This run uses the ASAP7 PDK with modified .lib files. The gates' delay, capacitance and power values were changed, so the results differ from those of the original ASAP7. The other PDK files (.lef, .gds, wire RC) are unchanged.

===== src/rtl/jtbubl_sysctl_pkg.sv =====
// ---------------------------------------------------------------------------
// jtbubl_sysctl_pkg
// Shared definitions for the JTBUBL-style system-control block:
//   - wdog_state_t : watchdog FSM encoding (RUN counts frames, HOLD keeps the
//                    main CPU in reset for a fixed number of clocks)
//   - VID_BLACK / VID_FLIP : bit positions inside the video-control write data
// ---------------------------------------------------------------------------
package jtbubl_sysctl_pkg;

   typedef enum logic {
      WDOG_RUN  = 1'b0,
      WDOG_HOLD = 1'b1
   } wdog_state_t;

   localparam int VID_BLACK = 0;
   localparam int VID_FLIP  = 1;

endpackage


===== src/rtl/jtbubl_sysctl_irq.sv =====
// ---------------------------------------------------------------------------
// jtbubl_sysctl_irq
// One vblank interrupt latch. A set strobe pulls the active-low request low on
// the next clock; an acknowledge strobe releases it. When both arrive in the
// same cycle the set wins, so a new vblank is never lost to a late ack.
// Ports:
//   i_clk    in  system clock
//   i_rst_n  in  asynchronous active-low reset (request released)
//   i_set    in  start-of-blank strobe
//   i_ack    in  CPU acknowledge strobe
//   o_irq_n  out interrupt request, active low, level
// ---------------------------------------------------------------------------
module jtbubl_sysctl_irq (
   input  logic i_clk,
   input  logic i_rst_n,
   input  logic i_set,
   input  logic i_ack,
   output logic o_irq_n
);

   logic r_irq_n;

   always_ff @(posedge i_clk or negedge i_rst_n) begin
      if (!i_rst_n)   r_irq_n <= 1'b1;
      else if (i_set) r_irq_n <= 1'b0;
      else if (i_ack) r_irq_n <= 1'b1;
   end

   assign o_irq_n = r_irq_n;

endmodule


===== src/rtl/jtbubl_sysctl.sv =====
// ---------------------------------------------------------------------------
// jtbubl_sysctl
// System-control block for a JTBUBL-style multi-CPU board: frame watchdog with
// a timed main-CPU reset pulse, ROM bank register, subordinate CPU reset
// releases, video control bits and NIRQ vblank interrupt latches.
//
// Build option: define JTBUBL_SYSCTL_WDOG_EN to include the watchdog. Without
// it, main_rst_n is simply rst_n re-timed to clk (async assert, release on the
// next edge) and wdog_clr, WDOGW and RST_HOLD have no effect.
//
// Ports:
//   clk        in   system clock
//   rst_n      in   asynchronous active-low reset
//   LVBL       in   vertical blank, active low
//   wdog_clr   in   watchdog kick strobe
//   bank_we    in   bank register write strobe,  bank_din [BANKW] data
//   sub_we     in   sub reset write strobe,      sub_din  [NSUB]  1 = release
//   vid_we     in   video control write strobe,  vid_din  [2]     {flip, black_n}
//   irq_ack    in   [NIRQ] per-channel acknowledge strobes
//   main_rst_n out  main CPU reset, active low
//   sub_rst_n  out  [NSUB] sub CPU/MCU resets, active low
//   bank       out  [BANKW] current ROM bank
//   black_n    out  screen enable
//   flip       out  screen flip
//   irq_n      out  [NIRQ] vblank interrupts, active low, level
// ---------------------------------------------------------------------------
module jtbubl_sysctl
   import jtbubl_sysctl_pkg::*;
#(
   parameter int BANKW    = 3,
   parameter int NSUB     = 2,
   parameter int NIRQ     = 1,
   parameter int WDOGW    = 8,
   parameter int RST_HOLD = 64
) (
   input  logic             clk,
   input  logic             rst_n,
   input  logic             LVBL,
   input  logic             wdog_clr,
   input  logic             bank_we,
   input  logic [BANKW-1:0] bank_din,
   input  logic             sub_we,
   input  logic [NSUB-1:0]  sub_din,
   input  logic             vid_we,
   input  logic [1:0]       vid_din,
   input  logic [NIRQ-1:0]  irq_ack,
   output logic             main_rst_n,
   output logic [NSUB-1:0]  sub_rst_n,
   output logic [BANKW-1:0] bank,
   output logic             black_n,
   output logic             flip,
   output logic [NIRQ-1:0]  irq_n
);

   logic             r_lvbl_last;
   logic             w_rise;
   logic             w_fall;
   logic             r_main_rst_n;
   logic [BANKW-1:0] r_bank;
   logic [NSUB-1:0]  r_sub_rst_n;
   logic             r_black_n;
   logic             r_flip;

   // Last LVBL resets high (outside blank) so leaving reset never fakes an edge.
   always_ff @(posedge clk or negedge rst_n) begin
      if (!rst_n) r_lvbl_last <= 1'b1;
      else        r_lvbl_last <= LVBL;
   end

   assign w_rise = LVBL & ~r_lvbl_last;   // end of blank: one watchdog frame
   assign w_fall = ~LVBL & r_lvbl_last;   // start of blank: interrupt request

`ifdef JTBUBL_SYSCTL_WDOG_EN
   localparam int               HOLDW     = $clog2(RST_HOLD + 1);
   localparam logic [HOLDW-1:0] HOLD_INIT = HOLDW'(RST_HOLD);

   wdog_state_t      r_state;
   logic [WDOGW-1:0] r_count;
   logic [HOLDW-1:0] r_hold;

   // Reset enters HOLD so the main CPU also gets the full reset pulse at power-up.
   // The MSB of the frame count is the timeout flag; leaving RUN as soon as it
   // sets means the counter can never wrap.
   always_ff @(posedge clk or negedge rst_n) begin
      if (!rst_n) begin
         r_state      <= WDOG_HOLD;
         r_count      <= '0;
         r_hold       <= HOLD_INIT;
         r_main_rst_n <= 1'b0;
      end else begin
         case (r_state)
            WDOG_RUN: begin
               if (r_count[WDOGW-1]) begin
                  r_state      <= WDOG_HOLD;
                  r_hold       <= HOLD_INIT;
                  r_count      <= '0;
                  r_main_rst_n <= 1'b0;
               end else if (wdog_clr) begin
                  r_count <= '0;   // a kick beats a same-cycle frame
               end else if (w_rise) begin
                  r_count <= r_count + WDOGW'(1);
               end
            end
            WDOG_HOLD: begin
               r_count <= '0;
               if (r_hold == HOLDW'(1)) begin
                  r_state      <= WDOG_RUN;
                  r_main_rst_n <= 1'b1;
               end else begin
                  r_hold       <= r_hold - HOLDW'(1);
                  r_main_rst_n <= 1'b0;
               end
            end
            default: begin
               r_state      <= WDOG_HOLD;
               r_hold       <= HOLD_INIT;
               r_main_rst_n <= 1'b0;
            end
         endcase
      end
   end
`else
   always_ff @(posedge clk or negedge rst_n) begin
      if (!rst_n) r_main_rst_n <= 1'b0;
      else        r_main_rst_n <= 1'b1;
   end

   // Watchdog inputs and sizing have no function in this build.
   logic w_unused_wdog;
   assign w_unused_wdog = ^{wdog_clr, w_rise, WDOGW[0], RST_HOLD[0]};
`endif

   // Control registers follow the main CPU: cleared while it is held in reset,
   // and any write strobe seen during that time is discarded.
   always_ff @(posedge clk or negedge rst_n) begin
      if (!rst_n) begin
         r_bank      <= '0;
         r_sub_rst_n <= '0;
         r_black_n   <= 1'b0;
         r_flip      <= 1'b0;
      end else if (!r_main_rst_n) begin
         r_bank      <= '0;
         r_sub_rst_n <= '0;
         r_black_n   <= 1'b0;
         r_flip      <= 1'b0;
      end else begin
         if (bank_we) r_bank      <= bank_din;
         if (sub_we)  r_sub_rst_n <= sub_din;
         if (vid_we) begin
            r_black_n <= vid_din[VID_BLACK];
            r_flip    <= vid_din[VID_FLIP];
         end
      end
   end

   // Interrupt latches only see rst_n, so subordinate CPUs keep pending requests
   // across a watchdog reset of the main CPU.
   genvar gi;
   generate
      for (gi = 0; gi < NIRQ; gi++) begin : g_irq
         jtbubl_sysctl_irq u_irq (
            .i_clk   (clk),
            .i_rst_n (rst_n),
            .i_set   (w_fall),
            .i_ack   (irq_ack[gi]),
            .o_irq_n (irq_n[gi])
         );
      end
   endgenerate

   assign main_rst_n = r_main_rst_n;
   assign sub_rst_n  = r_sub_rst_n;
   assign bank       = r_bank;
   assign black_n    = r_black_n;
   assign flip       = r_flip;

endmodule


===== config.mk =====
export PLATFORM = asap7
export DESIGN_NAME = jtbubl_sysctl
export DESIGN_NICKNAME = d
export VERILOG_FILES = /design/src/rtl/jtbubl_sysctl_pkg.sv /design/src/rtl/jtbubl_sysctl_irq.sv /design/src/rtl/jtbubl_sysctl.sv
export SDC_FILE = /design/constraint.sdc
export NUM_CORES = 1
export LEC_CHECK = 0
export BC_NLDM_LIB_FILES = /design/modified/asap7sc7p5t_AO_RVT_FF_nldm_211120.lib /design/modified/asap7sc7p5t_INVBUF_RVT_FF_nldm_220122.lib /design/modified/asap7sc7p5t_OA_RVT_FF_nldm_211120.lib /design/modified/asap7sc7p5t_SIMPLE_RVT_FF_nldm_211120.lib /design/modified/asap7sc7p5t_SEQ_RVT_FF_nldm_220123.lib
export BUFFER_PORTS_ARGS = -buffer_cell BUFx2_ASAP7_75t_R
export CAP_MARGIN = 20
export CORE_AREA = 0.8 0.8 4.9 5.1
export CORNER = BC
export CTS_CLUSTER_DIAMETER = 8
export DETAILED_ROUTE_END_ITERATION = 6
export DIE_AREA = 0 0 5.7 5.9
export PLACE_DENSITY_LB_ADDON = 0.08
export RECOVER_POWER = 25
export SLEW_MARGIN = 10
export SYNTH_ARGS = -nofsm -noshare
export SYNTH_HDL_FRONTEND = slang
export SYNTH_SLANG_ARGS = --single-unit

===== constraint.sdc =====
# times in ps, capacitances in fF
create_clock -name clk -period 85 [get_ports clk]
set_input_delay 17 -clock clk [delete_from_list [all_inputs] [get_ports clk]]
set_output_delay 17 -clock clk [all_outputs]
set_load 2 [all_outputs]

===== asap7_excerpts/config.mk =====
# From asap7/config.mk (excerpt)
# The design's config.mk overrides what is set with ?=.
export DONT_USE_CELLS          = *x1p*_ASAP7* *xp*_ASAP7*
export DONT_USE_CELLS          += SDF* ICG*
export IO_PLACER_H             ?= M4
export IO_PLACER_V             ?= M5
export MIN_ROUTING_LAYER       ?= M2
export MIN_CLK_ROUTING_LAYER   ?= M4
export MAX_ROUTING_LAYER       ?= M7

===== asap7_excerpts/tech.lef =====
# From asap7/lef/asap7_tech_1x_201209.lef (excerpt)
LAYER M2
  TYPE ROUTING ;
  DIRECTION HORIZONTAL ;
  WIDTH 0.018 ;
  PITCH 0.045 0.036 ;
END M2
LAYER M3
  TYPE ROUTING ;
  DIRECTION VERTICAL ;
  PITCH 0.036 ;
  WIDTH 0.018 ;
END M3
LAYER M4
  TYPE ROUTING ;
  DIRECTION HORIZONTAL ;
  PITCH 0.048 ;
  WIDTH 0.024 ;
END M4
LAYER M5
  TYPE ROUTING ;
  DIRECTION VERTICAL ;
  PITCH 0.048 ;
  WIDTH 0.024 ;
END M5
LAYER M6
  TYPE ROUTING ;
  DIRECTION HORIZONTAL ;
  PITCH 0.064 ;
  WIDTH 0.032 ;
END M6
LAYER M7
  TYPE ROUTING ;
  DIRECTION VERTICAL ;
  PITCH 0.064 ;
  WIDTH 0.032 ;
  TYPE ROUTING ;
  DIRECTION VERTICAL ;
END M7
# From asap7/lef/asap7sc7p5t_28_R_1x_220121a.lef (excerpt)
SITE asap7sc7p5t
  CLASS CORE ;
  SIZE 0.054 BY 0.270 ;
END asap7sc7p5t

===== asap7_excerpts/setRC.tcl =====
# From asap7/setRC.tcl (excerpt)
# kohm/um and fF/um, for estimates until the routed wires are extracted.
set_layer_rc -layer M2 -resistance 4.62311E-02 -capacitance 1.84542E-01
set_layer_rc -layer M3 -resistance 3.63251E-02 -capacitance 1.53955E-01
set_layer_rc -layer M4 -resistance 2.03083E-02 -capacitance 1.89434E-01
set_layer_rc -layer M5 -resistance 1.93005E-02 -capacitance 1.71593E-01
set_layer_rc -layer M6 -resistance 1.18619E-02 -capacitance 1.76146E-01
set_layer_rc -layer M7 -resistance 1.25311E-02 -capacitance 1.47030E-01
set_wire_rc -signal -resistance 3.23151E-02 -capacitance 1.73323E-01
set_wire_rc -clock -resistance 5.13971E-02 -capacitance 1.44549E-01

===== asap7_excerpts/modified/cells.lib =====
/* modified .lib: these are not the original PDK's values */
/* Excerpt of the modified library that the flow read. Cells: for some kinds of gate, the type with
   the most total area after synthesis (run 1). Some cells of the worst setup path after layout (run
   1) are included. Some of that path's arcs have their delay table, with only the index points near
   the path's slews and loads. The other tables are samples, cut to their first index points. Units
   and nominal conditions, the same in each file, are given once. Other cells, attributes and tables
   are omitted. */
/* /design/modified/asap7sc7p5t_INVBUF_RVT_FF_nldm_220122.lib (modified) */
library (asap7sc7p5t_INVBUF_RVT_FF_nldm_211120) {
  delay_model : table_lookup;
  capacitive_load_unit (1,ff);
  leakage_power_unit : "1pW";
  time_unit : "1ps";
  voltage_unit : "1V";
  input_threshold_pct_fall : 50;
  input_threshold_pct_rise : 50;
  nom_voltage : 0.77;
  output_threshold_pct_fall : 50;
  output_threshold_pct_rise : 50;
  slew_lower_threshold_pct_fall : 10;
  slew_lower_threshold_pct_rise : 10;
  slew_upper_threshold_pct_fall : 90;
  slew_upper_threshold_pct_rise : 90;
  lu_table_template (delay_template_7x7_x1) {
    variable_1 : input_net_transition;
    variable_2 : total_output_net_capacitance;
  }
  cell (BUFx3_ASAP7_75t_R) {
    area : 0.08748;
    pin (Y) {
      direction : output;
      function : "A";
      timing () {
        related_pin : "A";
        timing_sense : positive_unate;
        timing_type : combinational;
        cell_rise (delay_template_7x7_x1) {
          index_1 ("10, 20");
          index_2 ("1.44, 2.88");
          values ( \
            "16.1472, 18.1764", \
            "19.4654, 21.5189" \
          );
        }
      }
    }
    pin (A) {
      direction : input;
      capacitance : 0.644967;
      rise_capacitance : 0.64483;
      fall_capacitance : 0.644967;
    }
  }
  cell (INVx1_ASAP7_75t_R) {
    area : 0.04374;
    leakage_power () {
      value : 47.2935;
    }
    pin (Y) {
      direction : output;
      function : "!A";
      timing () {
        related_pin : "A";
        timing_sense : negative_unate;
        timing_type : combinational;
        cell_rise (delay_template_7x7_x1) {
          index_1 ("10, 20");
          index_2 ("0.72, 1.44, 2.88");
          values ( \
            "7.07598, 9.38648, 13.4694", \
            "9.29438, 12.3634, 17.1995" \
          );
        }
      }
    }
    pin (A) {
      direction : input;
      capacitance : 0.567484;
      rise_capacitance : 0.567453;
      fall_capacitance : 0.567484;
    }
  }
}
/* /design/modified/asap7sc7p5t_OA_RVT_FF_nldm_211120.lib (modified) */
library (asap7sc7p5t_OA_RVT_FF_nldm_211120) {
  lu_table_template (delay_template_7x7_x1) {
    variable_1 : input_net_transition;
    variable_2 : total_output_net_capacitance;
  }
  power_lut_template (power_template_7x7_x1) {
    variable_1 : input_transition_time;
    variable_2 : total_output_net_capacitance;
  }
  cell (OA21x2_ASAP7_75t_R) {
    area : 0.10206;
    leakage_power () {
      value : 264.016;
    }
    pin (Y) {
      direction : output;
      function : "(A1 * B) + (A2 * B)";
      timing () {
        related_pin : "A1";
        timing_sense : positive_unate;
        timing_type : combinational;
        cell_rise (delay_template_7x7_x1) {
          index_1 ("5, 10");
          index_2 ("1.44, 2.88");
          values ( \
            "12.3085, 14.3", \
            "13.4586, 15.4506" \
          );
        }
      }
      internal_power () {
        related_pin : "B";
        when : "(!A1 * A2)";
        rise_power (power_template_7x7_x1) {
          index_1 ("5, 10");
          index_2 ("1.44, 2.88");
          values ( \
            "0.212256, 0.222079", \
            "0.206488, 0.215659" \
          );
        }
      }
    }
    pin (A1) {
      direction : input;
      capacitance : 0.525603;
      rise_capacitance : 0.518602;
      fall_capacitance : 0.525603;
    }
    pin (A2) {
      direction : input;
      capacitance : 0.551216;
      rise_capacitance : 0.551216;
      fall_capacitance : 0.551158;
    }
    pin (B) {
      direction : input;
      capacitance : 0.540873;
      rise_capacitance : 0.540873;
      fall_capacitance : 0.534864;
    }
  }
}
/* /design/modified/asap7sc7p5t_SIMPLE_RVT_FF_nldm_211120.lib (modified) */
library (asap7sc7p5t_SIMPLE_RVT_FF_nldm_250407) {
  lu_table_template (delay_template_7x7) {
    variable_1 : input_net_transition;
    variable_2 : total_output_net_capacitance;
  }
  power_lut_template (power_template_7x7) {
    variable_1 : input_transition_time;
    variable_2 : total_output_net_capacitance;
  }
  cell (AND2x2_ASAP7_75t_R) {
    area : 0.08748;
    cell_leakage_power : 205.626;
    leakage_power () {
      value : 205.626;
    }
    pin (Y) {
      direction : output;
      function : "(A * B)";
      timing () {
        related_pin : "A";
        timing_sense : positive_unate;
        timing_type : combinational;
        cell_rise (delay_template_7x7) {
          index_1 ("5, 10, 20");
          index_2 ("1.44, 2.88");
          values ( \
            "17.885, 20.9474", \
            "19.0787, 22.1382", \
            "21.2092, 24.285" \
          );
        }
      }
      internal_power () {
        related_pin : "B";
        rise_power (power_template_7x7) {
          index_1 ("5, 10");
          index_2 ("1.44, 2.88, 5.76");
          values ( \
            "0.612122, 0.632563, 0.652238", \
            "0.602867, 0.620734, 0.642399" \
          );
        }
      }
    }
    pin (A) {
      direction : input;
      capacitance : 0.452422;
      rise_capacitance : 0.452422;
      fall_capacitance : 0.443389;
    }
    pin (B) {
      direction : input;
      capacitance : 0.461609;
      rise_capacitance : 0.460911;
      fall_capacitance : 0.461609;
    }
  }
  cell (NOR2x1_ASAP7_75t_R) {
    area : 0.08748;
    cell_leakage_power : 100.462;
    leakage_power () {
      value : 100.462;
    }
    pin (Y) {
      direction : output;
      function : "(!A * !B)";
      timing () {
        related_pin : "A";
        timing_sense : negative_unate;
        timing_type : combinational;
        cell_rise (delay_template_7x7) {
          index_1 ("5, 10");
          index_2 ("0.72, 1.44");
          values ( \
            "8.44325, 10.794", \
            "9.95984, 12.3856" \
          );
        }
      }
    }
    pin (A) {
      direction : input;
      capacitance : 0.827974;
      rise_capacitance : 0.80009;
      fall_capacitance : 0.827974;
    }
    pin (B) {
      direction : input;
      capacitance : 0.839184;
      rise_capacitance : 0.839184;
      fall_capacitance : 0.837695;
    }
  }
  cell (TIEHIx1_ASAP7_75t_R) {
    area : 0.04374;
    cell_leakage_power : 1.54807;
    leakage_power () {
      value : 1.54807;
    }
    pin (H) {
      direction : output;
      function : "1";
    }
  }
}
/* /design/modified/asap7sc7p5t_SEQ_RVT_FF_nldm_220123.lib (modified) */
library (asap7sc7p5t_SEQ_RVT_FF_nldm_220123) {
  lu_table_template (delay_template_7x7) {
    variable_1 : input_net_transition;
    variable_2 : total_output_net_capacitance;
  }
  power_lut_template (passive_power_template_7x1) {
    variable_1 : input_transition_time;
  }
  cell (DFFASRHQNx1_ASAP7_75t_R) {
    area : 0.37908;
    leakage_power () {
      value : 276.473;
    }
    pin (QN) {
      direction : output;
      function : "IQN";
      timing () {
        related_pin : "CLK";
        timing_sense : non_unate;
        timing_type : rising_edge;
        cell_fall (delay_template_7x7) {
          index_1 ("10, 20, 40");
          index_2 ("1.44, 2.88");
          values ( \
            "36.101, 41.5333", \
            "38.5056, 43.9452", \
            "42.0718, 47.5036" \
          );
        }
      }
    }
    pin (CLK) {
      direction : input;
      capacitance : 0.543404;
      rise_capacitance : 0.543404;
      fall_capacitance : 0.543195;
      internal_power () {
        when : "(!D * !RESETN * !SETN * !QN)";
        rise_power (passive_power_template_7x1) {
          index_1 ("5, 10");
          values ( \
            "0.357915, 0.352736" \
          );
        }
      }
    }
    pin (D) {
      direction : input;
      capacitance : 0.673303;
      rise_capacitance : 0.673303;
      fall_capacitance : 0.670152;
    }
    pin (RESETN) {
      direction : input;
      capacitance : 0.867142;
      rise_capacitance : 0.867142;
      fall_capacitance : 0.864327;
    }
    pin (SETN) {
      direction : input;
      capacitance : 1.25762;
      rise_capacitance : 1.25508;
      fall_capacitance : 1.25762;
    }
    ff (IQN,IQNN) {
      clear : "!SETN";
      clocked_on : "CLK";
      next_state : "!D";
      preset : "!RESETN";
    }
  }
}

# results with the modified .lib
* Use of the excerpt's cells after synthesis (run 1)
** Instances and area
- DFFASRHQNx1 :: count 10, area 3.791 um^2
- OA21x2 :: count 7, area 0.714 um^2
- AND2x2 :: count 7, area 0.612 um^2
- NOR2x1 :: count 7, area 0.612 um^2
- INVx1 :: count 8, area 0.350 um^2
- TIEHIx1 :: count 1, area 0.044 um^2
- other types (2) :: count 2, area 0.204 um^2
- total :: count 42, area 6.328 um^2

* Slew, load and delay along the final worst setup path (run 1)
Loads are pin plus wire capacitance. Wire resistance can move a delay away from a plain table lookup.
** Launch
- Kind :: flip-flop to output port
- Clock arrival at the launching flip-flop :: 36.0 ps
** Arc by arc
- DFFASRHQNx1 :: arc CLK to QN, edges rise to fall, input wire delay 0.0 ps, input slew 18.0 ps, fanout 2, load 1.67 fF, arc delay 38.8 ps
- INVx1 :: arc A to Y, edges fall to rise, input wire delay 0.2 ps, input slew 17.8 ps, fanout 1, load 0.73 fF, arc delay 8.8 ps
- BUFx3 :: arc A to Y, edges rise to rise, input wire delay 0.1 ps, input slew 10.1 ps, fanout 1, load 2.19 fF, arc delay 17.2 ps
** End of the path
- Arrival time :: 101.2 ps
- Required time :: 68.0 ps
- Path slack :: -33.2 ps

# results with the modified .lib
==> results of run 1 <==
==> through the flow <==
step	setup WS (ps)	power [mW]	std cells	area, um^2	setup TNS (ps)
2_1_floorplan	11.9	0.186	52	6.77	0
3_3_place_gp	-1.52	0.217	104	9.24	-1.52
3_5_place_dp	-1.82	0.217	104	9.24	-1.82
4_1_cts	-34.0	0.347	119	10.7	-314
5_1_grt	-38.4	0.365	120	10.9	-370
6_report	-33.2	0.351	120	10.9	-312
==> layout by cell type, fill, tap and decap left out, drive strengths merged <==
| cell | count |
|---|---|
| NOR2 | 7 |
| TIEHI | 11 |
| OA21 | 7 |
| INV | 10 |
| DFFASRHQN | 10 |
| OA22 | 1 |
| AND2 | 7 |
| BUF | 37 |
==> cells by family after synthesis <==
group,synth area share (%)
other,0.691
flip-flops,59.9
AO/OA/AOI/OAI,13.6
buffers and inverters,6.45
AND/OR/NAND/NOR,19.4
==> power by group through the flow <==
stage / clock network, mW / logic, mW / registers (mW)
after detailed placement: 0 / 0.0649 / 0.153
after global placement: 0 / 0.0643 / 0.152
after floorplan: 0 / 0.0340 / 0.152
after global routing: 0.121 / 0.0941 / 0.149
final: 0.113 / 0.0888 / 0.149
after CTS: 0.114 / 0.0847 / 0.149
==> worst max-delay path, delay by kind of cell, from the launching register on <==
kind / cells / cell delay (ps)
buf+inv: 2 / 26
flops: 1 / 39
==> metal layers <==
metal  vias up  wire [um]
M1         209          -
M2         251         40
M3          35         57
M4          16          9
M5           0          7
M6           0          0
M7           -          0
==> what timing repair did <==
action	CTS	global route
hold buffers	4	0
endpoints found under the hold margin	12	0
setup buffers	7	4
resized for setup	12	6
setup endpoints to repair	9	16
pin swaps	0	2
==> registers in the layout, summed over array words and instances (netlist names) <==
register and cells:
sub_rst_n 2, black_n 1, r_lvbl_last 1, g_irq.u_irq.o_irq_n 1
bank 3, main_rst_n 1, flip 1
==> layout make-up <==
type | count | share of cell area [%]
multi-input cells | 22 | 19.7
inverters | 9 | 4.01
tie cells | 11 | 4.41
clock inverters | 1 | 0.535
repair buffers | 34 | 26.6
flip-flops and latches | 10 | 34.8
well taps | 30 | 8.02
clock buffers | 3 | 2.01
==> worst max path at each step <==
| stage | startpoint | endpoint | slack (ps) |
|---|---|---|---|
| floorplan | main_rst_n | bank[0] | 12 |
| global placement | main_rst_n | main_rst_n | -2 |
| detailed placement | main_rst_n | main_rst_n | -2 |
| CTS | bank[1] | bank[1] | -34 |
| global route | bank[1] | bank[1] | -38 |
| finish | bank[1] | bank[1] | -33 |
==> synth_stat cells, drive strengths merged <==
cell / count
TIEHI: 1
NOR2: 7
OA22: 1
DFFASRHQN: 10
OA21: 7
AND2: 7
INV: 9
==> results_tabular.tex, run 1 <==
\begin{tabular}{lr}
\hline
Metric & Value \\
\hline
\multicolumn{2}{l}{\textbf{Pwr}} \\
\quad Ratio of total power to cell area & 32,100 nW/um\^{}2 \\
\quad Maximum vdd ir drop & around 6.5 mV \\
\quad Total net switching power & between 100 and 150 uW \\
\quad Switching share of total power & between 20 and 30\% \\
\quad Sequential group share of total power & a little over two fifths \\
\quad Pint & about 250 uW \\
\quad Clk pwr share & around 32\% \\
\quad Leakage power summed over all cells & 9.57 nW \\
\quad Relative contribution of combinational cells to total power & between 20\% and 30\% \\
\multicolumn{2}{l}{\textbf{STA}} \\
\quad Slew at the pin with the worst max-slew slack & around 44 ps \\
\quad RSZ-0062 raised after global routing & true \\
\quad Clock Skew & around 1.5 ps \\
\quad Hold slack & $\sim$2.8 ps \\
\quad Max Transition Viols Final & 0 \\
\quad Count of final hold-check violations & 0 \\
\quad Worst slew margin relative to its limit & a little under nine tenths \\
\quad Time the worst path needs with I/O delays and setup & roughly 120 ps \\
\quad Final critical-path share of the clock period & 139\% \\
\quad Total setup violations reported at the end of the flow & 16 \\
\quad Final critical-path setup slack & -33.2 ps \\
\quad Highest clock rate & 8460 MHz \\
\multicolumn{2}{l}{\textbf{Routing}} \\
\quad Average wire length per cell after detail routing & around 0.96 um \\
\quad DRC violations left & 0 \\
\quad Total wirelength of the detailed-routed design & between 100 and 150 um \\
\quad First-pass DRT Iterations & 2 \\
\quad Total via count after detailed routing & approximately 510 \\
\quad Count of antenna-violating nets left after detailed routing & 0 \\
\quad Avg Vias per Cell & 4.26 \\
\quad DRC marker count from the first detailed-route iteration & 7 \\
\multicolumn{2}{l}{\textbf{Logic synthesis}} \\
\quad Syn\_area\_per\_cell & about 0.15 um\^{}2 \\
\quad Synth cell types & 8 \\
\quad Synthesis Warnings & 1 \\
\quad Cell types occupying the most area after synthesis & DFFASRHQNx1\_ASAP7\_75t\_R 60\%, OA21x2\_ASAP7\_75t\_R 11\%, AND2x2\_ASAP7\_75t\_R 9.7\%, NOR2x1\_ASAP7\_75t\_R 9.7\%, INVx1\_ASAP7\_75t\_R 5.5\% \\
\quad Synth top area share & between 50 and 60\% \\
\quad Proportion of synthesized chip area in sequential cells & 59.9\% \\
\quad Post-synthesis register bit count & 10 \\
\quad Post-synthesis cell area & $\sim$6.3 um\^{}2 \\
\quad Most area-hungry cell type in the Yosys netlist & DFFASRHQNx1\_ASAP7\_75t\_R \\
\quad Gate Count Post-Synth & 42 \\
\multicolumn{2}{l}{\textbf{Finish}} \\
\quad Final-stage net count & between 100 and 150 \\
\quad Filler Cells Inserted & between 100 and 150 \\
\quad Register cell area after layout & around 3.8 um\^{}2 \\
\quad Multi-input logic area & approximately 2.1 um\^{}2 \\
\quad Area growth from synthesis to final layout & 72.3\% \\
\quad Antenna Cells & 0 \\
\quad Final design utilization & 66.5\% \\
\quad Share of layout cells above drive strength 1 & approximately 62\% \\
\multicolumn{2}{l}{\textbf{Placement}} \\
\quad Post-detailed-placement half-perimeter wirelength & a little over 90 um \\
\quad Port-buffer cells & 22 \\
\quad Final GP Congestion & $\sim$0.5 \\
\multicolumn{2}{l}{\textbf{Global routing}} \\
\quad Largest net degree at the start of global routing & 11 \\
\quad Global-route wire length before repair & approximately 210 um \\
\quad GRT Residual Overflow & 0 \\
\quad GR Util All Layers & about 5.0\% \\
\quad Via count of the first global-routing pass & 541 \\
\quad Routing usage on M2 & about 9.2\% \\
\quad M3 usage in global routing & approximately a tenth \\
\quad Layer with the highest usage & M3 \\
\quad M4 track demand over resource & approximately 2.1\% \\
\multicolumn{2}{l}{\textbf{Worst setup path}} \\
\quad CP peak stage delay & about 39 ps \\
\quad Kind of start point of the critical path & register \\
\quad CP required & around 68 ps \\
\quad Slowest stage cell on the critical path & DFFASRHQNx1\_ASAP7\_75t\_R \\
\quad Data arrival time of the critical path & 101 ps \\
\quad Start-to-end type of the worst setup path & register to primary output \\
\quad CP max FO & 2 \\
\quad Critical path endpoint category & primary output \\
\quad Critical Path, Cell by Cell & INVx1, BUFx3 \\
\quad Register-to-register path setup slack & -5 ps \\
\quad Launching point of the worst reg2reg path & main\_rst\_n \\
\quad Worst Reg-to-Reg Cells & 3 \\
\quad Reg-to-reg endpoint & sub\_rst\_n[0] \\
\multicolumn{2}{l}{\textbf{Die}} \\
\quad Total core area & 16.4 um\^{}2 \\
\quad Total number of placement rows & 15 \\
\quad Die height & 5.90 um \\
\quad Initial cell density of the core & 38.6\% \\
\quad Die area & between 30 and 40 um\^{}2 \\
\quad Die span in x & $\sim$5.7 um \\
\quad Boundary Pins & 24 \\
\multicolumn{2}{l}{\textbf{Worst hold path}} \\
\quad Tightest Hold Check Type & input port to async pin \\
\multicolumn{2}{l}{\textbf{CTS}} \\
\quad Max clock buf depth & 2 \\
\quad Clock tree from TritonCTS & done \\
\quad Count of H-tree levels built during CTS & 1 \\
\quad TritonCTS Sinks & 10 \\
\quad Post-CTS clock slew at the launch and capture registers of the worst setup and hold paths & roughly 19 ps \\
\quad Latest clock arrival within the worst-skew pair & approximately 36 ps \\
\quad Inserted Clock Buffers & 3 \\
\quad Clock root buffer & BUFx2\_ASAP7\_75t\_R \\
\multicolumn{2}{l}{\textbf{Run status}} \\
\quad Run status & finished, violations left \\
\quad Violated checks & negative setup slack \\
\multicolumn{2}{l}{\textbf{Flow run}} \\
\quad Max capacitance violation total & 0 \\
\hline
\end{tabular}
Power figures use the tool's default switching activity.
==> inputs of run 2 (changes only) <==
ABC_AREA = 1   (was not set)
# results with the modified .lib
==> results_tabular.tex, run 2 <==
\begin{tabular}{lr}
\hline
Metric & Value \\
\hline
\multicolumn{2}{l}{\textbf{Global routing}} \\
\quad Global-route wire length before repair & between 200 and 250 um \\
\quad GR Util All Layers & under 10\% \\
\quad GRT Residual Overflow & 0 \\
\quad Via count of the first global-routing pass & 621 \\
\quad Largest net degree at the start of global routing & 11 \\
\multicolumn{2}{l}{\textbf{Placement}} \\
\quad Final GP Congestion & 0.492 \\
\quad Port-buffer cells & 22 \\
\quad Post-detailed-placement half-perimeter wirelength & approximately 94 um \\
\multicolumn{2}{l}{\textbf{Logic synthesis}} \\
\quad Post-synthesis cell area & between 7 and 8 um\^{}2 \\
\quad Cell types occupying the most area after synthesis & DFFASRHQNx1\_ASAP7\_75t\_R 54\%, OAI22x1\_ASAP7\_75t\_R 12\%, NOR2x2\_ASAP7\_75t\_R 8.2\%, INVx1\_ASAP7\_75t\_R 6.2\%, NAND2x1\_ASAP7\_75t\_R 6.2\% \\
\quad Most area-hungry cell type in the Yosys netlist & DFFASRHQNx1\_ASAP7\_75t\_R \\
\quad Syn\_area\_per\_cell & about 0.16 um\^{}2 \\
\quad Fraction of registers with async set/reset & 100\% \\
\quad Post-synth top flop & DFFASRHQNx1\_ASAP7\_75t\_R \\
\quad Top cells by count, synth & 10 x DFFASRHQNx1\_ASAP7\_75t\_R, 10 x INVx1\_ASAP7\_75t\_R, 6 x OAI22x1\_ASAP7\_75t\_R, 5 x NAND2x1\_ASAP7\_75t\_R, 4 x NOR2x2\_ASAP7\_75t\_R \\
\quad Synth cell types & 12 \\
\quad Proportion of synthesized chip area in sequential cells & about 54\% \\
\quad Gate Count Post-Synth & between 40 and 50 \\
\quad Post-synthesis register bit count & 10 \\
\quad Synthesis Warnings & 1 \\
\quad Synth top area share & between 50\% and 60\% \\
\multicolumn{2}{l}{\textbf{STA}} \\
\quad Sum of negative setup slack & -454 ps \\
\quad Final critical-path setup slack & -37.2 ps \\
\quad Highest clock rate & roughly 8000 MHz \\
\quad Max Transition Viols Final & 0 \\
\quad Worst slew margin relative to its limit & 86.0\% \\
\quad Count of final hold-check violations & 0 \\
\quad Final critical-path share of the clock period & 144\% \\
\quad RSZ-0062 raised after global routing & true \\
\quad Slew at the pin with the worst max-slew slack & 44.7 ps \\
\quad Clock Skew & $\sim$1.5 ps \\
\quad Total setup violations reported at the end of the flow & 16 \\
\quad Time the worst path needs with I/O delays and setup & between 100 and 150 ps \\
\multicolumn{2}{l}{\textbf{Routing}} \\
\quad Total via count after detailed routing & 566 \\
\quad Count of antenna-violating nets left after detailed routing & 0 \\
\quad Average wire length per cell after detail routing & around 0.96 um \\
\quad DRC marker count from the first detailed-route iteration & 2 \\
\quad Avg Vias per Cell & between 4 and 5 \\
\quad DRC violations left & 0 \\
\quad Total wirelength of the detailed-routed design & 128 um \\
\quad First-pass DRT Iterations & 2 \\
\multicolumn{2}{l}{\textbf{Worst setup path}} \\
\quad CP required & 68 ps \\
\quad CP max FO & 2 \\
\quad Start-to-end type of the worst setup path & register to primary output \\
\quad Kind of start point of the critical path & register \\
\quad Data arrival time of the critical path & approximately 110 ps \\
\quad Critical path endpoint category & primary output \\
\multicolumn{2}{l}{\textbf{Finish}} \\
\quad Area growth from synthesis to final layout & 76.3\% \\
\quad Final-stage net count & between 100 and 150 \\
\quad Share of layout cells above drive strength 1 & between 50\% and 60\% \\
\quad Most used cells in the layout excluding fill and tap cells & 25 x BUFx2\_ASAP7\_75t\_R, 21 x BUFx3\_ASAP7\_75t\_R, 11 x TIEHIx1\_ASAP7\_75t\_R, 10 x DFFASRHQNx1\_ASAP7\_75t\_R, 7 x INVx1\_ASAP7\_75t\_R \\
\quad Antenna Cells & 0 \\
\quad Leading cell type in the layout, fill and taps excluded & BUFx2\_ASAP7\_75t\_R \\
\quad Number of flip-flops in the largest register & 3 \\
\quad Filler Cells Inserted & 95 \\
\multicolumn{2}{l}{\textbf{CTS}} \\
\quad Clock tree from TritonCTS & done \\
\quad TritonCTS Sinks & 10 \\
\quad Max clock buf depth & 2 \\
\quad Count of H-tree levels built during CTS & 1 \\
\quad Post-CTS clock slew at the launch and capture registers of the worst setup and hold paths & roughly 19 ps \\
\quad Inserted Clock Buffers & 3 \\
\quad Latest clock arrival within the worst-skew pair & between 30 and 40 ps \\
\quad Clock root buffer & BUFx2\_ASAP7\_75t\_R \\
\multicolumn{2}{l}{\textbf{Pwr}} \\
\quad Relative contribution of combinational cells to total power & just over 30\% \\
\quad Total net switching power & 125 uW \\
\quad Leakage power summed over all cells & between 10 and 15 nW \\
\quad Maximum vdd ir drop & around 7.4 mV \\
\quad Pint & about 260 uW \\
\quad Ratio of total power to cell area & just over 30,000 nW/um\^{}2 \\
\quad Clk pwr share & 29.8\% \\
\quad Sequential group share of total power & about two fifths \\
\quad Switching share of total power & 32.2\% \\
\quad Final Power & around 390 uW \\
\multicolumn{2}{l}{\textbf{Run status}} \\
\quad Violated checks & negative setup slack \\
\quad Run status & finished, violations left \\
\multicolumn{2}{l}{\textbf{Worst hold path}} \\
\quad Tightest Hold Check Type & input port to async pin \\
\multicolumn{2}{l}{\textbf{Die}} \\
\quad Die span in x & about 5.7 um \\
\quad Boundary Pins & 24 \\
\quad Initial cell density of the core & between 40\% and 50\% \\
\quad Die area & between 30 and 40 um\^{}2 \\
\quad Total number of placement rows & 15 \\
\quad Die height & approximately 5.9 um \\
\quad Total core area & $\sim$16 um\^{}2 \\
\multicolumn{2}{l}{\textbf{Flow run}} \\
\quad Max capacitance violation total & 0 \\
\hline
\end{tabular}
## run 2: cell count changes after synthesis, sizes merged, moves of 2 or more
cell | before | now
OAI22 | 0 | 6
AND2 | 7 | 0
OA21 | 7 | 0
NAND2 | 0 | 5
INV | 9 | 13
OAI21 | 0 | 2
## run 2: per-stage QoR
stage	hold slack, ps	instance area (um^2)	utilization (%)	worst slack (ps)	cells
final	1.59	12.5	76.0	-37.2	134
after global routing	1.15	12.5	76.0	-40.5	134
after CTS	1.72	12.3	74.9	-37.5	132
after detailed placement	24.0	10.3	63.0	-20.3	112
after global placement	24.0	10.3	63.0	-19.5	112
after floorplan	-5.18	7.51	-	-11.6	54
## run 2: final cells by class
cell class	instances	area [um^2]	area share, %
Timing Repair Buffer	47	4.02	32.3
Sequential cell	10	3.79	30.4
Multi-Input combinational cell	19	2.30	18.5
Tap cell	30	0.875	7.02
Inverter	13	0.714	5.73
Tie cell	11	0.481	3.86
Clock buffer	3	0.219	1.75
Clock inverter	1	0.0583	0.468
## run 2: what timing repair did
| action | CTS | global route |
|---|---|---|
| setup endpoints to repair | 16 | 17 |
| endpoints found under the hold margin | 17 | 0 |
| gates cloned | 0 | 0 |
| setup buffers | 7 | 3 |
| pin swaps | 0 | 1 |
| hold buffers | 9 | 0 |
| gates resized for setup | 17 | 0 |
## run 2: layer usage
| metal | vias to the layer above | share of wire, % | global-route usage [%] | wire length, um |
|---|---|---|---|---|
| M7 | - | 0 | 0 | 0 |
| M6 | 0 | 0 | 0 | 0 |
| M5 | 0 | 5.5 | 3.29 | 7 |
| M4 | 10 | 8.6 | 2.09 | 11 |
| M3 | 35 | 51 | 11.7 | 65 |
| M2 | 282 | 34 | 9.32 | 43 |
| M1 | 239 | - | - | - |
## run 2: power by group through the flow
stage	Clock, mW	Sequential (mW)	Combinational, mW
global route	0.124	0.154	0.125
floorplan	0	0.157	0.0454
finish	0.115	0.153	0.119
detailed placement	0	0.158	0.0839
CTS	0.116	0.153	0.116
global placement	0	0.158	0.0840
## run 2: worst paths after layout
check	cells past startpoint	start	slack, ps	end
worst min register to register	2	r_lvbl_last	37	g_irq[0].u_irq.o_irq_n
max in group asynchronous	2	rst_n	61	r_lvbl_last
min in group clk	3	sub_din[1]	2	sub_rst_n[1]
worst min-delay path	2	rst_n	2	sub_rst_n[0]
worst max register to register	3	main_rst_n	-30	bank[2]
worst max-delay path	2	main_rst_n	-37	main_rst_n
## run 2: cells by family after synthesis
logic type,count (synthesis),synth area share [%]
buffers and inverters,14,13.2
and+or+nand+nor,11,16.9
DFF,10,53.6
AOI/OAI and AO/OA,8,15.7
other,1,0.619
## run 2: critical path, stage by stage (launching register included)
cell and delay (ps):
DFFASRHQNx1_ASAP7_75t_R 45, INVx5_ASAP7_75t_R 8, BUFx6f_ASAP7_75t_R 15
==> inputs of run 3 (changes only) <==
SYNTH_HIERARCHICAL = 1   (was not set)
SYNTH_MINIMUM_KEEP_SIZE = 0   (was not set)
# results with the modified .lib
==> results_tabular.tex, run 3 <==
\begin{tabular}{lr}
\hline
Metric & Value \\
\hline
\multicolumn{2}{l}{\textbf{CTS}} \\
\quad Post-CTS clock slew at the launch and capture registers of the worst setup and hold paths & about 18 ps \\
\quad Clock tree from TritonCTS & done \\
\quad Inserted Clock Buffers & 3 \\
\quad Clock root buffer & BUFx2\_ASAP7\_75t\_R \\
\quad TritonCTS Sinks & 10 \\
\quad Count of H-tree levels built during CTS & 1 \\
\quad Latest clock arrival within the worst-skew pair & roughly 35 ps \\
\quad Max clock buf depth & 2 \\
\multicolumn{2}{l}{\textbf{Worst setup path}} \\
\quad Start-to-end type of the worst setup path & register to primary output \\
\quad Launching point of the worst reg2reg path & main\_rst\_n \\
\quad CP required & 68 ps \\
\quad Count of buffering cells on the critical path with inverters included & 3 \\
\quad Critical Path, Cell by Cell & BUFx6f, INVx5, BUFx6f \\
\quad CP max FO & 2 \\
\quad Kind of start point of the critical path & register \\
\quad Reg-to-reg endpoint & bank[1] \\
\quad Cell seen most often among critical-path stages & BUFx6f\_ASAP7\_75t\_R \\
\quad Data arrival time of the critical path & roughly 120 ps \\
\quad Critical path endpoint category & primary output \\
\quad Slowest stage cell on the critical path & DFFASRHQNx1\_ASAP7\_75t\_R \\
\quad Dominant delay contributor by cell family on the critical path & flip-flops \\
\quad Worst Reg-to-Reg Cells & 6 \\
\quad CP peak stage delay & 40 ps \\
\quad Register-to-register path setup slack & -43 ps \\
\multicolumn{2}{l}{\textbf{Logic synthesis}} \\
\quad Most common cell in the netlist & INVx1\_ASAP7\_75t\_R \\
\quad Synth cell types & 12 \\
\quad Proportion of synthesized chip area in sequential cells & 51.4\% \\
\quad Syn\_area\_per\_cell & approximately 0.15 um\^{}2 \\
\quad Cell types occupying the most area after synthesis & DFFASRHQNx1\_ASAP7\_75t\_R 51\%, OAI22x1\_ASAP7\_75t\_R 12\%, NAND2x1\_ASAP7\_75t\_R 7.1\%, INVx1\_ASAP7\_75t\_R 6.5\%, NOR2x2\_ASAP7\_75t\_R 5.9\% \\
\quad Most area-hungry cell type in the Yosys netlist & DFFASRHQNx1\_ASAP7\_75t\_R \\
\quad Post-synthesis register bit count & 10 \\
\quad Gate Count Post-Synth & 50 \\
\quad Top cells by count, synth & 11 x INVx1\_ASAP7\_75t\_R, 10 x DFFASRHQNx1\_ASAP7\_75t\_R, 6 x NAND2x1\_ASAP7\_75t\_R, 6 x OAI22x1\_ASAP7\_75t\_R \\
\quad Synthesis Warnings & 33 \\
\quad Fraction of registers with async set/reset & 100\% \\
\quad Synth top area share & roughly 51\% \\
\quad Post-synthesis cell area & about 7.4 um\^{}2 \\
\quad Post-synth top flop & DFFASRHQNx1\_ASAP7\_75t\_R \\
\multicolumn{2}{l}{\textbf{Placement}} \\
\quad DP Cell Count & 116 \\
\quad Post-Place Cell Area & between 10 and 15 um\^{}2 \\
\quad Final GP Congestion & about 0.5 \\
\quad Port-buffer cells & 22 \\
\quad Post-detailed-placement half-perimeter wirelength & between 100 and 150 um \\
\quad Worst slack, placed & -17.8 ps \\
\multicolumn{2}{l}{\textbf{STA}} \\
\quad Clock Skew & between 1.5 and 2 ps \\
\quad Total setup violations reported at the end of the flow & 17 \\
\quad Highest clock rate & 7570 MHz \\
\quad Worst slew margin relative to its limit & 85.7\% \\
\quad Time the worst path needs with I/O delays and setup & 132 ps \\
\quad Count of final hold-check violations & 0 \\
\quad Final critical-path setup slack & -47.1 ps \\
\quad Max Transition Viols Final & 0 \\
\quad Sum of negative setup slack & -471 ps \\
\quad Final critical-path share of the clock period & 155\% \\
\quad Slew at the pin with the worst max-slew slack & roughly 46 ps \\
\quad Hold slack & between 3 and 4 ps \\
\quad RSZ-0062 raised after global routing & true \\
\multicolumn{2}{l}{\textbf{Pwr}} \\
\quad Final Power & between 300 and 400 uW \\
\quad Ratio of total power to cell area & $\sim$30,000 nW/um\^{}2 \\
\quad Maximum vdd ir drop & between 8 and 9 mV \\
\quad Leakage power summed over all cells & roughly 11 nW \\
\multicolumn{2}{l}{\textbf{Die}} \\
\quad Die span in x & $\sim$5.7 um \\
\quad Die height & 5.90 um \\
\quad Boundary Pins & 24 \\
\quad Initial cell density of the core & between 40\% and 50\% \\
\quad Die area & between 30 and 40 um\^{}2 \\
\quad Total number of placement rows & 15 \\
\quad Total core area & roughly 16 um\^{}2 \\
\multicolumn{2}{l}{\textbf{Global routing}} \\
\quad Via count of the first global-routing pass & between 700 and 800 \\
\quad Global-route wire length before repair & 247 um \\
\quad GR Util All Layers & between 5 and 6\% \\
\quad GRT Residual Overflow & 0 \\
\quad Largest net degree at the start of global routing & 11 \\
\multicolumn{2}{l}{\textbf{Finish}} \\
\quad Post-route cell area & 12.9 um\^{}2 \\
\quad Final-stage net count & roughly 130 \\
\quad Number of flip-flops in the largest register & 3 \\
\quad Register cell area after layout & $\sim$3.8 um\^{}2 \\
\quad Leading cell type in the layout, fill and taps excluded & BUFx2\_ASAP7\_75t\_R \\
\quad Antenna Cells & 0 \\
\quad Final design utilization & between 70\% and 80\% \\
\quad Area growth from synthesis to final layout & 75.3\% \\
\quad Share of layout cells above drive strength 1 & between 50\% and 60\% \\
\quad Most used cells in the layout excluding fill and tap cells & 26 x BUFx2\_ASAP7\_75t\_R, 22 x BUFx3\_ASAP7\_75t\_R, 11 x INVx1\_ASAP7\_75t\_R, 11 x TIEHIx1\_ASAP7\_75t\_R, 10 x DFFASRHQNx1\_ASAP7\_75t\_R \\
\quad Filler Cells Inserted & between 80 and 90 \\
\quad Post-route insts no fill & 141 \\
\quad Multi-input logic area & between 2 and 2.5 um\^{}2 \\
\multicolumn{2}{l}{\textbf{Flow run}} \\
\quad Max capacitance violation total & 0 \\
\multicolumn{2}{l}{\textbf{Routing}} \\
\quad Total wirelength of the detailed-routed design & roughly 140 um \\
\quad Avg Vias per Cell & around 4.3 \\
\quad Total via count after detailed routing & 607 \\
\quad Count of antenna-violating nets left after detailed routing & 0 \\
\quad Average wire length per cell after detail routing & between 0.9 and 1 um \\
\quad DRC marker count from the first detailed-route iteration & 2 \\
\quad First-pass DRT Iterations & 2 \\
\quad DRC violations left & 0 \\
\multicolumn{2}{l}{\textbf{Run status}} \\
\quad Violated checks & negative setup slack \\
\quad Run status & finished, violations left \\
\multicolumn{2}{l}{\textbf{Worst hold path}} \\
\quad Tightest Hold Check Type & input port to async pin \\
\hline
\end{tabular}
run 3: area by class of cell:
type                       instances  area share, %
clock buffer                       3           1.69
inverter                          17           6.99
multi-input combinational         20           18.0
sequential                        10           29.3
tap                               30           6.76
tie                               11           3.72
timing repair buffer              50           33.5
run 3: repair_timing:
item / 4_1_cts / 5_1_grt
hold buffers: 10 / 0
setup buffers: 12 / 2
hold endpoints to repair: 18 / 0
setup endpoints to repair: 16 / 17
resized for setup: 17 / 3
run 3: layer usage:
| metal | up-vias | wire length, um | share of wire [%] | global-route usage [%] |
|---|---|---|---|---|
| M2 | 304 | 40 | 29 | 8.86 |
| M5 | 0 | 10 | 7.4 | 4.20 |
| M4 | 18 | 9 | 6.6 | 2.09 |
| M6 | 0 | 0 | 0 | 0 |
| M7 | - | 0 | 0 | 0 |
| M3 | 30 | 76 | 56 | 13.2 |
| M1 | 255 | - | - | - |
run 3: cells by family after synthesis:
group	share of synthesized area, %
AO/OA/AOI/OAI	15.0
buffers and inverters	15.8
flip-flops	51.4
other	1.19
AND/OR/NAND/NOR	16.6
run 3: how the worst max path moves through the flow:
| stage | slack, ps | depth (start not counted) | startpoint | endpoint |
|---|---|---|---|---|
| 6_report | -47 | 3 | main_rst_n | main_rst_n |
| 5_1_grt | -51 | 3 | main_rst_n | main_rst_n |
| 4_1_cts | -48 | 3 | main_rst_n | main_rst_n |
| 3_5_place_dp | -18 | 4 | main_rst_n | sub_rst_n[1] |
| 3_3_place_gp | -16 | 4 | main_rst_n | black_n |
| 2_1_floorplan | -11 | 4 | main_rst_n | bank[1] |
run 3: report_power, final:
group | switching [mW] | internal (mW)
Sequential | 0.00597 | 0.146
Combinational | 0.0539 | 0.0692
Clock | 0.0584 | 0.0460
